## config.mk

```make
export PLATFORM = asap7
export DESIGN_NAME = fifo_rd_ctrl_flat
export DESIGN_NICKNAME = d
export VERILOG_FILES = /design/src/rtl/fifo_rd_pkg.sv /design/src/rtl/fifo_rd_ctrl_if.sv /design/src/rtl/rd_out_buf2.sv /design/src/rtl/fifo_rd_ctrl.sv /design/src/flat_wrapper.sv
export SDC_FILE = /design/constraint.sdc
export NUM_CORES = 1
export LEC_CHECK = 0
export BUFFER_PORTS_ARGS = -buffer_cell BUFx2_ASAP7_75t_R
export CORE_MARGIN = 0.75
export CORE_UTILIZATION = 50
export CORNER = TC
export DETAILED_ROUTE_END_ITERATION = 10
export GPL_TIMING_DRIVEN = 0
export PLACE_DENSITY_LB_ADDON = 0.1
export SYNTH_ARGS = -nofsm -noshare
export SYNTH_HDL_FRONTEND = slang
export SYNTH_HIERARCHICAL = 1
export SYNTH_MINIMUM_KEEP_SIZE = 0
export SYNTH_SLANG_ARGS = --single-unit
```

## constraint.sdc

```tcl
# times in ps, capacitances in fF
create_clock -name clk -period 235 [get_ports clk]
set_input_delay 11.75 -clock clk [delete_from_list [all_inputs] [get_ports clk]]
set_output_delay 11.75 -clock clk [all_outputs]
set_load 10 [all_outputs]
```

## src/rtl/fifo_rd_pkg.sv

```systemverilog
// Shared types and defaults for the FIFO read-side controller.
// State encoding, FIFO depth and default burst/flush parameters.
package fifo_rd_pkg;

    typedef enum logic {
        IDLE  = 1'b0,
        BURST = 1'b1
    } rd_state_t;

    localparam int FIFO_DEPTH        = 8;
    localparam int DEF_BURST_LEN     = 4;
    localparam int DEF_FLUSH_TIMEOUT = 16;
    localparam int OCC_W = $clog2(FIFO_DEPTH + 1);

    function automatic logic [OCC_W-1:0] occ_min(
        input logic [OCC_W-1:0] a,
        input logic [OCC_W-1:0] b
    );
        return (a < b) ? a : b;
    endfunction

endpackage

```

## src/rtl/fifo_rd_ctrl_if.sv

```systemverilog
// FIFO-side and stream-side signals of the read controller.
// master = controller, slave = FIFO plus downstream consumer.
interface fifo_rd_ctrl_if #(
    parameter int DATA_W = 4,
    parameter int CNT_W  = 3
);
    logic              fifo_empty;
    logic              fifo_full;
    logic [CNT_W-1:0]  fifo_cnt;
    logic              fifo_rd_en;
    logic [DATA_W-1:0] fifo_rd_data;
    logic              out_valid;
    logic [DATA_W-1:0] out_data;
    logic              out_ready;
    logic              busy;

    modport master (
        input  fifo_empty,
        input  fifo_full,
        input  fifo_cnt,
        output fifo_rd_en,
        input  fifo_rd_data,
        output out_valid,
        output out_data,
        input  out_ready,
        output busy
    );

    modport slave (
        output fifo_empty,
        output fifo_full,
        output fifo_cnt,
        input  fifo_rd_en,
        output fifo_rd_data,
        input  out_valid,
        input  out_data,
        output out_ready,
        input  busy
    );
endinterface

```

## src/rtl/rd_out_buf2.sv

```systemverilog
// Two-entry valid/ready output buffer, order preserving.
// Write and pop may happen in the same cycle; caller prevents overflow.
module rd_out_buf2 #(
    parameter int DATA_W = 4
) (
    input  logic              clk,
    input  logic              rst,
    input  logic              wr_en,
    input  logic [DATA_W-1:0] wr_data,
    output logic              out_valid,
    output logic [DATA_W-1:0] out_data,
    input  logic              out_ready,
    output logic [1:0]        occ
);
    logic [DATA_W-1:0] mem [2];
    logic              wr_ptr;
    logic              rd_ptr;
    logic [1:0]        cnt;
    logic              pop;

    assign pop       = out_valid & out_ready;
    assign out_valid = (cnt != 2'd0);
    assign out_data  = mem[rd_ptr];
    assign occ       = cnt;

    // Storage, pointers and occupancy update.
    always_ff @(posedge clk or negedge rst) begin
        if (!rst) begin
            mem[0] <= '0;
            mem[1] <= '0;
            wr_ptr <= 1'b0;
            rd_ptr <= 1'b0;
            cnt    <= 2'd0;
        end else begin
            if (wr_en) begin
                mem[wr_ptr] <= wr_data;
                wr_ptr      <= ~wr_ptr;
            end
            if (pop) begin
                rd_ptr <= ~rd_ptr;
            end
            cnt <= cnt + {1'b0, wr_en} - {1'b0, pop};
        end
    end
endmodule

```

## src/rtl/fifo_rd_ctrl.sv

```systemverilog
// Read-side burst controller for the 8-deep FIFO.
// Optional flush timer: define FIFO_RD_TIMEOUT_EN.
module fifo_rd_ctrl
    import fifo_rd_pkg::*;
#(
    parameter int DATA_W        = 4,
    parameter int CNT_W         = 3,
    parameter int BURST_LEN     = DEF_BURST_LEN,
    parameter int FLUSH_TIMEOUT = DEF_FLUSH_TIMEOUT
) (
    input logic          clk,
    input logic          rst,
    fifo_rd_ctrl_if.master bus
);
    localparam logic [OCC_W-1:0] BL = OCC_W'(BURST_LEN);
    localparam logic [OCC_W-1:0] FULL_OCC = OCC_W'(FIFO_DEPTH);

    rd_state_t        state;
    rd_state_t        state_nxt;
    logic [OCC_W-1:0] burst_rem;
    logic [OCC_W-1:0] burst_rem_nxt;
    logic             inflight;
    logic [1:0]       buf_occ;
    logic [CNT_W-1:0] cnt_in;
    logic [OCC_W-1:0] occ;
    logic             pop_out;
    logic             credit_ok;
    logic             rd_en;
    logic             tmr_hit;

    assign cnt_in  = bus.fifo_cnt;
    assign occ     = bus.fifo_full ? FULL_OCC : OCC_W'(cnt_in);
    assign pop_out = bus.out_valid & bus.out_ready;

    // At most two words may be buffered or in flight after this cycle.
    assign credit_ok = ({1'b0, buf_occ} + {2'b0, inflight})
                     < (3'd2 + {2'b0, pop_out});

    assign rd_en = (state == BURST) & ~bus.fifo_empty
                 & (burst_rem != '0) & credit_ok;

    assign bus.fifo_rd_en = rd_en;
    assign bus.busy = (state == BURST) | (buf_occ != 2'd0) | inflight;

`ifdef FIFO_RD_TIMEOUT_EN
    localparam int TMR_W = $clog2(FLUSH_TIMEOUT + 1);

    logic [TMR_W-1:0] tmr;
    logic             tmr_cond;

    assign tmr_cond = (state == IDLE) & ~bus.fifo_empty & (occ < BL);
    assign tmr_hit  = tmr_cond & (tmr == TMR_W'(FLUSH_TIMEOUT - 1));

    // Count idle cycles holding a partial burst; clear otherwise.
    always_ff @(posedge clk or negedge rst) begin
        if (!rst) begin
            tmr <= '0;
        end else if (tmr_cond && !tmr_hit) begin
            tmr <= tmr + 1'b1;
        end else begin
            tmr <= '0;
        end
    end
`else
    assign tmr_hit = 1'b0;
`endif

    // Burst FSM: next state and remaining pop budget.
    always_comb begin
        state_nxt     = state;
        burst_rem_nxt = burst_rem;
        unique case (state)
            IDLE: begin
                if (occ >= BL) begin
                    state_nxt     = BURST;
                    burst_rem_nxt = occ_min(occ, BL);
                end else if (tmr_hit) begin
                    state_nxt     = BURST;
                    burst_rem_nxt = occ;
                end
            end
            BURST: begin
                burst_rem_nxt = burst_rem - OCC_W'(rd_en);
                if (bus.fifo_empty || burst_rem_nxt == '0) begin
                    state_nxt = IDLE;
                end
            end
        endcase
    end

    // State, budget and in-flight pop registers.
    always_ff @(posedge clk or negedge rst) begin
        if (!rst) begin
            state     <= IDLE;
            burst_rem <= '0;
            inflight  <= 1'b0;
        end else begin
            state     <= state_nxt;
            burst_rem <= burst_rem_nxt;
            inflight  <= rd_en;
        end
    end

    rd_out_buf2 #(
        .DATA_W (DATA_W)
    ) u_buf (
        .clk       (clk),
        .rst       (rst),
        .wr_en     (inflight),
        .wr_data   (bus.fifo_rd_data),
        .out_valid (bus.out_valid),
        .out_data  (bus.out_data),
        .out_ready (bus.out_ready),
        .occ       (buf_occ)
    );
endmodule

```

## src/flat_wrapper.sv

```systemverilog
// flat-port wrapper written by rule: the top's interface ports become plain ports
module fifo_rd_ctrl_flat import fifo_rd_pkg::*;
#(
    parameter int DATA_W        = 4,
    parameter int CNT_W         = 3,
    parameter int BURST_LEN     = DEF_BURST_LEN,
    parameter int FLUSH_TIMEOUT = DEF_FLUSH_TIMEOUT
)
  (clk, rst, bus_fifo_empty, bus_fifo_full, bus_fifo_cnt, bus_fifo_rd_en, bus_fifo_rd_data, bus_out_valid, bus_out_data, bus_out_ready, bus_busy);
  fifo_rd_ctrl_if #(.DATA_W(DATA_W), .CNT_W(CNT_W)) bus_i ();
  input logic clk;
  input logic rst;
  input wire logic [$bits(bus_i.fifo_empty)-1:0] bus_fifo_empty;
  input wire logic [$bits(bus_i.fifo_full)-1:0] bus_fifo_full;
  input wire logic [$bits(bus_i.fifo_cnt)-1:0] bus_fifo_cnt;
  output wire logic [$bits(bus_i.fifo_rd_en)-1:0] bus_fifo_rd_en;
  input wire logic [$bits(bus_i.fifo_rd_data)-1:0] bus_fifo_rd_data;
  output wire logic [$bits(bus_i.out_valid)-1:0] bus_out_valid;
  output wire logic [$bits(bus_i.out_data)-1:0] bus_out_data;
  input wire logic [$bits(bus_i.out_ready)-1:0] bus_out_ready;
  output wire logic [$bits(bus_i.busy)-1:0] bus_busy;
  assign bus_i.fifo_empty = bus_fifo_empty;
  assign bus_i.fifo_full = bus_fifo_full;
  assign bus_i.fifo_cnt = bus_fifo_cnt;
  assign bus_fifo_rd_en = bus_i.fifo_rd_en;
  assign bus_i.fifo_rd_data = bus_fifo_rd_data;
  assign bus_out_valid = bus_i.out_valid;
  assign bus_out_data = bus_i.out_data;
  assign bus_i.out_ready = bus_out_ready;
  assign bus_busy = bus_i.busy;
  fifo_rd_ctrl #(.DATA_W(DATA_W), .CNT_W(CNT_W), .BURST_LEN(BURST_LEN), .FLUSH_TIMEOUT(FLUSH_TIMEOUT)) u_core (.clk(clk), .rst(rst), .bus(bus_i));
endmodule
```

==> impl_metrics.tcl, run 1 <==
set metrics [dict create \
    clk_latency_ps 44 \
    grt_pass1_wl_um 390 \
    nNetsFinal 159 \
    hold_ws_ps 0.427 \
    setup_slack_ps -35.4 \
    gr-total-overflow 0 \
    drive_above_1_share 0.400 \
    fin_area_sq_um 18.7 \
    cts_tree "done" \
    dp_slack_ps -27.0 \
    hold_viol_final 0 \
    synth_cells 100 \
    power.total_mw 0.575 \
    dp_hpwl_um 163 \
    ir_drop_mv 14.4 \
    tightest_slew_ps 83.3 \
    yosys_warnings 34 \
    clock.fmax_ghz 3.70 \
    die_y_um 6.89 \
    finalCriticalPeriod_ps 270 \
    gp_congestion 0.493 \
    synth_ff_type "DFFASRHQNx1" \
    grt_start_max_net_pins 19 \
    cts_buffers 3 \
    totalWireLength_um 217 \
    p_leak_nw 12.6 \
    htreeDepth 1 \
    ios 19 \
    n_antenna_cell 0 \
    clk_pin_slew_worst_paths_ps 29 \
    synthDistinctLibCells 25 \
    cp-end-kind "primary output" \
    rows 19 \
    instances_no_fill 183 \
    place_area_sq_um 17.6 \
    cap_viol_max_count 0 \
    vias 990 \
    clock-root-buffer "BUFx2" \
    rsz0062_at_grt "true" \
    worst-r2r-setup-slack_ps -17 \
    cp.arrival_ps 259 \
    finClkSkew_ps 3.65 \
    first_pass_iters 2 \
    p_per_area_nw_per_um2 30700 \
    die_w_um 6.89 \
    wl_per_cell_um 1.19 \
    ant_nets 0 \
    fin_crit_sh 1.15 \
    hp-class "input port to async pin" \
    dpl.cell_count 170 \
    relSlewSlack 0.740 \
    fp.dieArea_sq_um 47.5 \
    status "finished, violations left" \
    violations "setup timing" \
    startpoint_type "register" \
    syn_area_sq_um 14.5 \
    synth_top_area_cell "DFFASRHQNx1" \
    synth_most_common_cell "DFFASRHQNx1" \
    grt_pass1_vias 1056 \
    track_usage 0.0616 \
    cts.path.max_buffers 2 \
    yosysSeqAreaShare 0.470 \
    synth_top_cell_area_share 0.470 \
    ys_top_cells_by_count "DFFASRHQNx1 (18), INVx1 (13), OA21x2 (13)" \
    yosys-top-cells-area "DFFASRHQNx1 (47%), OA21x2 (9.1%), NAND2x1 (6.6%), AOI21x1 (4.0%), INVx1 (3.9%)" \
    drt_iter0_markers 3 \
    slew_violations 0 \
    syn2layout_area_growth_pct 28.9 \
    critical_path_class "register to primary output" \
    port-buffer-count 16 \
    core_area_sq_um 27.4 \
    route.detailed.drc 0 \
    syn_avg_cell_area_sq_um 0.145 \
    path_max_fanout 4 \
    setup-violations-final 6 \
    viasPerCell 5.41 \
    start_util 0.530 \
    worstPathRequired_ps 223 \
    ys_ff_latch 18 \
    cts.sinks 18 \
    async_flop_share 1.00 \
]
==> routing by layer <==
metal  vias to the layer above  GRT usage  wire length (um)
M7                           -          0                 0
M2                         549      0.121                82
M1                         398          -                 -
M6                           0          0                 0
M4                          10     0.0173                13
M5                           0     0.0214                 5
M3                          33      0.140               116
==> cell usage in the layout (no fill, tap or decap) <==
cell type     n
NAND2x2       2
BUFx6f        3
NAND2x1      10
AO22x1        1
XNOR2x1       1
NOR2x1        4
AOI211x1      2
AND3x2        1
AO21x1        4
TIEHIx1      18
NAND3x1       1
INVx2         2
INVx6         1
OR4x1         2
AND2x2        3
OAI21x1       2
OA21x2       13
OR3x1         3
AND3x1        4
BUFx3         9
INVx1        12
OA211x2       2
XNOR2x2       2
AOI21x1       5
BUFx2        20
DFFASRHQNx1  18
==> report_power, final <==
part / internal, mW / switching, mW
Combinational: 0.152 / 0.208
Sequential: 0.144 / 0.0328
Clock: 0.0134 / 0.0258
Total: 0.309 / 0.266
==> worst max-delay path: stages, from the launching register on <==
cell and delay, ps:
DFFASRHQNx1 84, NAND2x2 26, NAND2x2 13, OAI21x1 12, OA211x2 29, OA21x2 25, BUFx6f 23
==> sequential cells by signal (all words and copies together) (netlist names) <==
register,flops
u_core/u_buf/wr_ptr,1
u_core/state,1
u_core/u_buf/mem,8
u_core/u_buf/rd_ptr,1
u_core/u_buf/occ,2
u_core/inflight,1
u_core/burst_rem,4
==> stage by stage <==
| stage | setup TNS [ps] | util |
|---|---|---|
| 3_5_place_dp | -110 | 0.640 |
| 5_1_grt | -155 | 0.683 |
| 4_1_cts | -140 | 0.684 |
| 6_report | -103 | 0.683 |
| 2_1_floorplan | -255 | - |
| 3_3_place_gp | -95.1 | 0.640 |
==> final timing paths <==
path,cells past startpoint,start,to
setup / recovery,6,u_core/u_buf/occ[0]$_DFF_PN0_,bus_fifo_rd_en
hold / removal,3,rst,u_core/u_buf/occ[0]$_DFF_PN0_
setup reg to reg,7,u_core/u_buf/occ[0]$_DFF_PN0_,u_core/burst_rem[3]$_DFFE_PN0P_
hold reg to reg,1,u_core/burst_rem[3]$_DFFE_PN0P_,u_core/burst_rem[3]$_DFFE_PN0P_
max in group asynchronous,3,rst,u_core/burst_rem[3]$_DFFE_PN0P_
min in group clk,3,bus_fifo_full,u_core/burst_rem[1]$_DFFE_PN0P_
==> logic make-up after synthesis <==
family,share of synthesized area
flops,0.470
simple gates,0.193
xor+xnor,0.0341
compound gates,0.221
other cells,0.00602
buf+inv,0.0763
==> what timing repair did <==
item,in CTS,in global routing
hold endpoints to repair,24,0
gates resized for setup,8,5
setup buffers,6,0
pin swaps,3,1
hold buffers,6,0
endpoints found under the setup margin,9,10
==> cell type report <==
cell class,instances,area (sq um)
timing repair buffer,27,2.25
sequential,18,6.82
inverter,15,0.758
multi-input combinational,62,6.56
fill,159,8.70
buffer,2,0.219
tap,38,1.11
tie,18,0.787
clock buffer,3,0.219
Note: power is estimated with default switching activity, not from simulation.
==> run 2: changes to the inputs <==
Settings changed: BUFFER_PORTS_ARGS -buffer_cell BUFx2_ASAP7_75t_R to -buffer_cell BUFx4_ASAP7_75t_R.
==> impl_metrics.tcl, run 2 (same netlist as run 1, synthesis figures left out) <==
set metrics [dict create \
    hold_depth 3 \
    final_cell_mix "DFFASRHQNx1 (18), TIEHIx1 (18), BUFx4 (13), OA21x2 (13), INVx1 (12)" \
    largest_reg_flops 8 \
    clk_pin_slew_worst_paths_ps 31 \
    worstPathRequired_ps 223 \
    rr_worst_depth 7 \
    clock-root-buffer "BUFx2" \
    critical_path_class "register to primary output" \
    route.detailed.drc 0 \
    wl_per_cell_um 1.27 \
    gp_congestion 0.488 \
    hp-class "input port to register" \
    die_y_um 6.89 \
    grt_pass1_wl_um 413 \
    status "finished, violations left" \
    path_max_fanout 4 \
    place_area_sq_um 18.0 \
    clock.fmax_ghz 3.64 \
    cap_viol_max_count 0 \
    nNetsFinal 161 \
    totalWireLength_um 237 \
    cts_buffers 3 \
    hold_ws_ps 5.88 \
    drive_above_1_share 0.412 \
    clk_latency_ps 45 \
    first_pass_iters 2 \
    gr-total-overflow 0 \
    cts.path.max_buffers 2 \
    instances_no_fill 186 \
    fin_area_sq_um 19.5 \
    slew_violations 0 \
    ir_drop_mv 18.6 \
    die_w_um 6.89 \
    ant_nets 0 \
    htreeDepth 1 \
    hold_viol_final 0 \
    power.total_mw 0.615 \
    dp_slack_ps -27.1 \
    grt_start_max_net_pins 19 \
    track_usage 0.0650 \
    finClkSkew_ps 3.31 \
    cts_tree "done" \
    cp-end-kind "primary output" \
    n_antenna_cell 0 \
    fin_crit_sh 1.17 \
    setup_slack_ps -39.6 \
    fin_util 0.711 \
    setup_tns_ps -107 \
    dp_hpwl_um 168 \
    p_leak_nw 13.7 \
    start_util 0.530 \
    rows 19 \
    relSlewSlack 0.753 \
    finalCriticalPeriod_ps 275 \
    setup-violations-final 7 \
    violations "setup timing" \
    p_per_area_nw_per_um2 31500 \
    core_area_sq_um 27.4 \
    vias 1004 \
    cp.arrival_ps 263 \
    drt_iter0_markers 28 \
    fp.dieArea_sq_um 47.5 \
    grt_pass1_vias 1030 \
    rsz0062_at_grt "true" \
    tightest_slew_ps 79.0 \
    ios 19 \
    regMostFlops "u_core/u_buf/mem" \
    cts.sinks 18 \
    port-buffer-count 16 \
    dpl.cell_count 170 \
    syn2layout_area_growth_pct 34.2 \
    viasPerCell 5.40 \
    startpoint_type "register" \
]
==> run 2: cell types whose count changed in the layout (fill, tap and decap cells not counted) <==
cell,change
BUFx4,+13
BUFx2,-11
BUFx3,-1
BUFx6f,+1
BUFx8,+1
INVx2,-1
INVx3,+1
==> run 2: what timing repair did <==
| action | 4_1_cts | 5_1_grt |
|---|---|---|
| gates resized for setup | 2 | 7 |
| cloned | 0 | 0 |
| endpoints found under the setup margin | 8 | 11 |
| hold buffers | 6 | 0 |
| pin swaps | 2 | 6 |
| endpoints found under the hold margin | 22 | 0 |
| setup buffers | 4 | 4 |
==> run 2: cell type report <==
| type | count | area, sq um |
|---|---|---|
| fill | 153 | 7.93 |
| sequential | 18 | 6.82 |
| multi-input combinational | 62 | 6.56 |
| timing repair buffer | 29 | 2.81 |
| tap | 38 | 1.11 |
| tie | 18 | 0.787 |
| inverter | 15 | 0.773 |
| clock buffer | 4 | 0.394 |
| buffer | 2 | 0.233 |
==> run 2: power breakdown <==
part	internal (mW)	switching, mW	total (mW)
clock network	0.0274	0.0282	0.0556
registers	0.143	0.0339	0.177
logic	0.170	0.211	0.382
==> run 2: worst paths after layout <==
kind | startpoint | slack (ps) | end
setup / recovery | u_core/u_buf/occ[1]$_DFF_PN0_ | -40 | bus_fifo_rd_en
hold / removal | bus_fifo_full | 6 | u_core/burst_rem[1]$_DFFE_PN0P_
setup reg to reg | u_core/u_buf/occ[1]$_DFF_PN0_ | -18 | u_core/burst_rem[3]$_DFFE_PN0P_
hold reg to reg | u_core/burst_rem[3]$_DFFE_PN0P_ | 61 | u_core/burst_rem[3]$_DFFE_PN0P_
max in group asynchronous | rst | 204 | u_core/u_buf/mem[3]$_DFFE_PN0P_
min in group asynchronous | rst | 7 | u_core/u_buf/occ[0]$_DFF_PN0_
==> run 2: critical path: stages (launching register included) <==
cell and delay (ps):
DFFASRHQNx1 85, NAND2x2 26, NAND2x2 14, OAI21x1 13, OA211x2 30, OA21x2 25
BUFx6f 23
==> run 2: per-layer routing <==
| metal | track usage | part of all wire | up-vias | wire length, um |
|---|---|---|---|---|
| M2 | 0.144 | 0.38 | 538 | 90 |
| M7 | 0 | 0 | - | 0 |
| M4 | 0.0130 | 0.063 | 8 | 15 |
| M6 | 0 | 0 | 0 | 0 |
| M5 | 0.0223 | 0.021 | 0 | 5 |
| M1 | - | - | 403 | - |
| M3 | 0.138 | 0.53 | 55 | 126 |
==> run 3: changes to the inputs <==
Settings changed: CORE_UTILIZATION 50 to 59, CTS_CLUSTER_DIAMETER set to 5, MAX_ROUTING_LAYER set to M5.
Clock period 235 ps to 350 ps, I/O delays scaled along.
==> impl_metrics.tcl, run 3 (same netlist as run 1, synthesis figures left out) <==
set metrics [dict create \
    tightest_slew_ps 79.2 \
    fillers 119 \
    vias 965 \
    path_max_fanout 8 \
    gp_congestion 0.531 \
    fin_util 0.784 \
    die_w_um 6.46 \
    cp-end-kind "primary output" \
    syn2layout_area_growth_pct 29.0 \
    critical_path_class "register to primary output" \
    cts.path.max_buffers 2 \
    track_usage 0.0916 \
    grt_start_max_net_pins 19 \
    worstPathRequired_ps 333 \
    worstPathCellList "NAND2x1 > NAND2x2 > OAI21x1 > OA211x2 > BUFx6f > OA21x2 > BUFx4" \
    regArea_sq_um 6.82 \
    slowest_stage "DFFASRHQNx1" \
    ant_nets 0 \
    hp-class "input port to register" \
    grt_pass1_wl_um 379 \
    hold_viol_final 0 \
    first_pass_iters 2 \
    dpl.cell_count 168 \
    cts_setup_buffers 0 \
    core_area_sq_um 23.9 \
    port-buffer-count 16 \
    cts_tree "done" \
    final_cell_mix "DFFASRHQNx1 (18), TIEHIx1 (18), BUFx4 (16)" \
    clock.fmax_ghz 3.05 \
    route.detailed.drc 0 \
    instances_no_fill 178 \
    startpoint_type "register" \
    cts.sinks 18 \
    fin_area_sq_um 18.7 \
    setup_tns_ps 0 \
    rows 18 \
    place_area_sq_um 17.9 \
    clock-root-buffer "BUFx2" \
    p_per_area_nw_per_um2 20900 \
    n_antenna_cell 0 \
    slew_violations 0 \
    fp.dieArea_sq_um 41.7 \
    cp_top_family "flip-flops" \
    cp.arrival_ps 311 \
    largest_reg_flops 8 \
    setup-violations-final 0 \
    grt_pass1_vias 986 \
    clk_pin_slew_worst_paths_ps 31 \
    ir_drop_mv 11.1 \
    die_y_um 6.46 \
    status "complete, no violations" \
    cts_buffers 3 \
    rsz0062_at_grt "false" \
    htreeDepth 1 \
    gr-total-overflow 0 \
    regMostFlops "u_core/u_buf/mem" \
    finClkSkew_ps 3.60 \
    hold_ws_ps 12.4 \
    nNetsFinal 155 \
    fin_crit_sh 0.937 \
    finalCriticalPeriod_ps 328 \
    viasPerCell 5.42 \
    critical_path.max_stage_delay_ps 88 \
    multi_input_area_sq_um 6.50 \
    cap_viol_max_count 0 \
    wl_per_cell_um 1.18 \
    clk_latency_ps 44 \
    path_buf_inv 2 \
    dp_hpwl_um 167 \
    ios 19 \
    drive_above_1_share 0.373 \
    relSlewSlack 0.753 \
    totalWireLength_um 210 \
    start_util 0.608 \
    p_leak_nw 12.6 \
    drt_iter0_markers 8 \
]
==> run 3: changes by cell type in the layout (fill, tap and decap cells not counted) <==
cell     delta
BUFx4       +3
INVx1       +1
INVx3       -1
NAND2x2     -1
NAND2x1     +1
BUFx2       +1
BUFx6f      -2
BUFx3       -8
==> run 3: worst register-to-register path, stage delays in order, from the launching register on <==
cell and delay (ps):
DFFASRHQNx1 88, NAND2x1 40, NAND2x2 15, OAI21x1 12, OA211x2 30, BUFx6f 21
AND3x2 32, AOI211x1 19
==> run 3: final timing paths <==
path / start / end / slack [ps] / cells past startpoint
setup reg to reg: u_core/u_buf/occ[1]$_DFF_PN0_ / u_core/burst_rem[3]$_DFFE_PN0P_ / 86 / 7
setup / recovery: u_core/u_buf/occ[1]$_DFF_PN0_ / bus_fifo_rd_en / 22 / 7
hold / removal: bus_fifo_full / u_core/burst_rem[1]$_DFFE_PN0P_ / 12 / 3
min in group asynchronous: rst / u_core/u_buf/occ[0]$_DFF_PN0_ / 13 / 3
hold reg to reg: u_core/burst_rem[3]$_DFFE_PN0P_ / u_core/burst_rem[3]$_DFFE_PN0P_ / 61 / 1
max in group asynchronous: rst / u_core/u_buf/mem[7]$_DFFE_PN0P_ / 313 / 3
==> run 3: final cells by class <==
cell class,count,share of cell area
Multi-Input combinational cell,62,0.347
Tie cell,18,0.0420
Buffer,3,0.0195
Clock buffer,4,0.0210
Sequential cell,18,0.364
Inverter,15,0.0397
Tap cell,36,0.0560
Timing Repair Buffer,22,0.111
==> run 3: what timing repair did <==
| item | 4_1_cts | 5_1_grt |
|---|---|---|
| hold buffers | 6 | 0 |
| endpoints found under the hold margin | 22 | 0 |
| resized for setup | 0 | 0 |
==> run 3: stage by stage <==
| stage | total power, mW | setup slack (ps) |
|---|---|---|
| 5_1_grt | 0.404 | 13.3 |
| 3_3_place_gp | 0.352 | 80.3 |
| 4_1_cts | 0.392 | 22.7 |
| 3_5_place_dp | 0.355 | 78.5 |
| 6_report | 0.391 | 21.9 |
| 2_1_floorplan | 0.312 | 48.3 |
==> run 3: routing by layer <==
| layer | GRT usage | wire [um] | vias up |
|---|---|---|---|
| M3 | 0.145 | 114 | 36 |
| M5 | 0.0251 | 6 | 0 |
| M4 | 0.0232 | 12 | 11 |
| M6 | - | 0 | 0 |
| M2 | 0.150 | 77 | 527 |
| M7 | - | 0 | - |
| M1 | - | - | 391 |
==> run 3: report_power, final <==
part	internal [mW]	switching, mW	total, mW
registers	0.0963	0.0234	0.120
clock network	0.0184	0.0185	0.0369
logic	0.0997	0.135	0.234
total	0.214	0.176	0.391
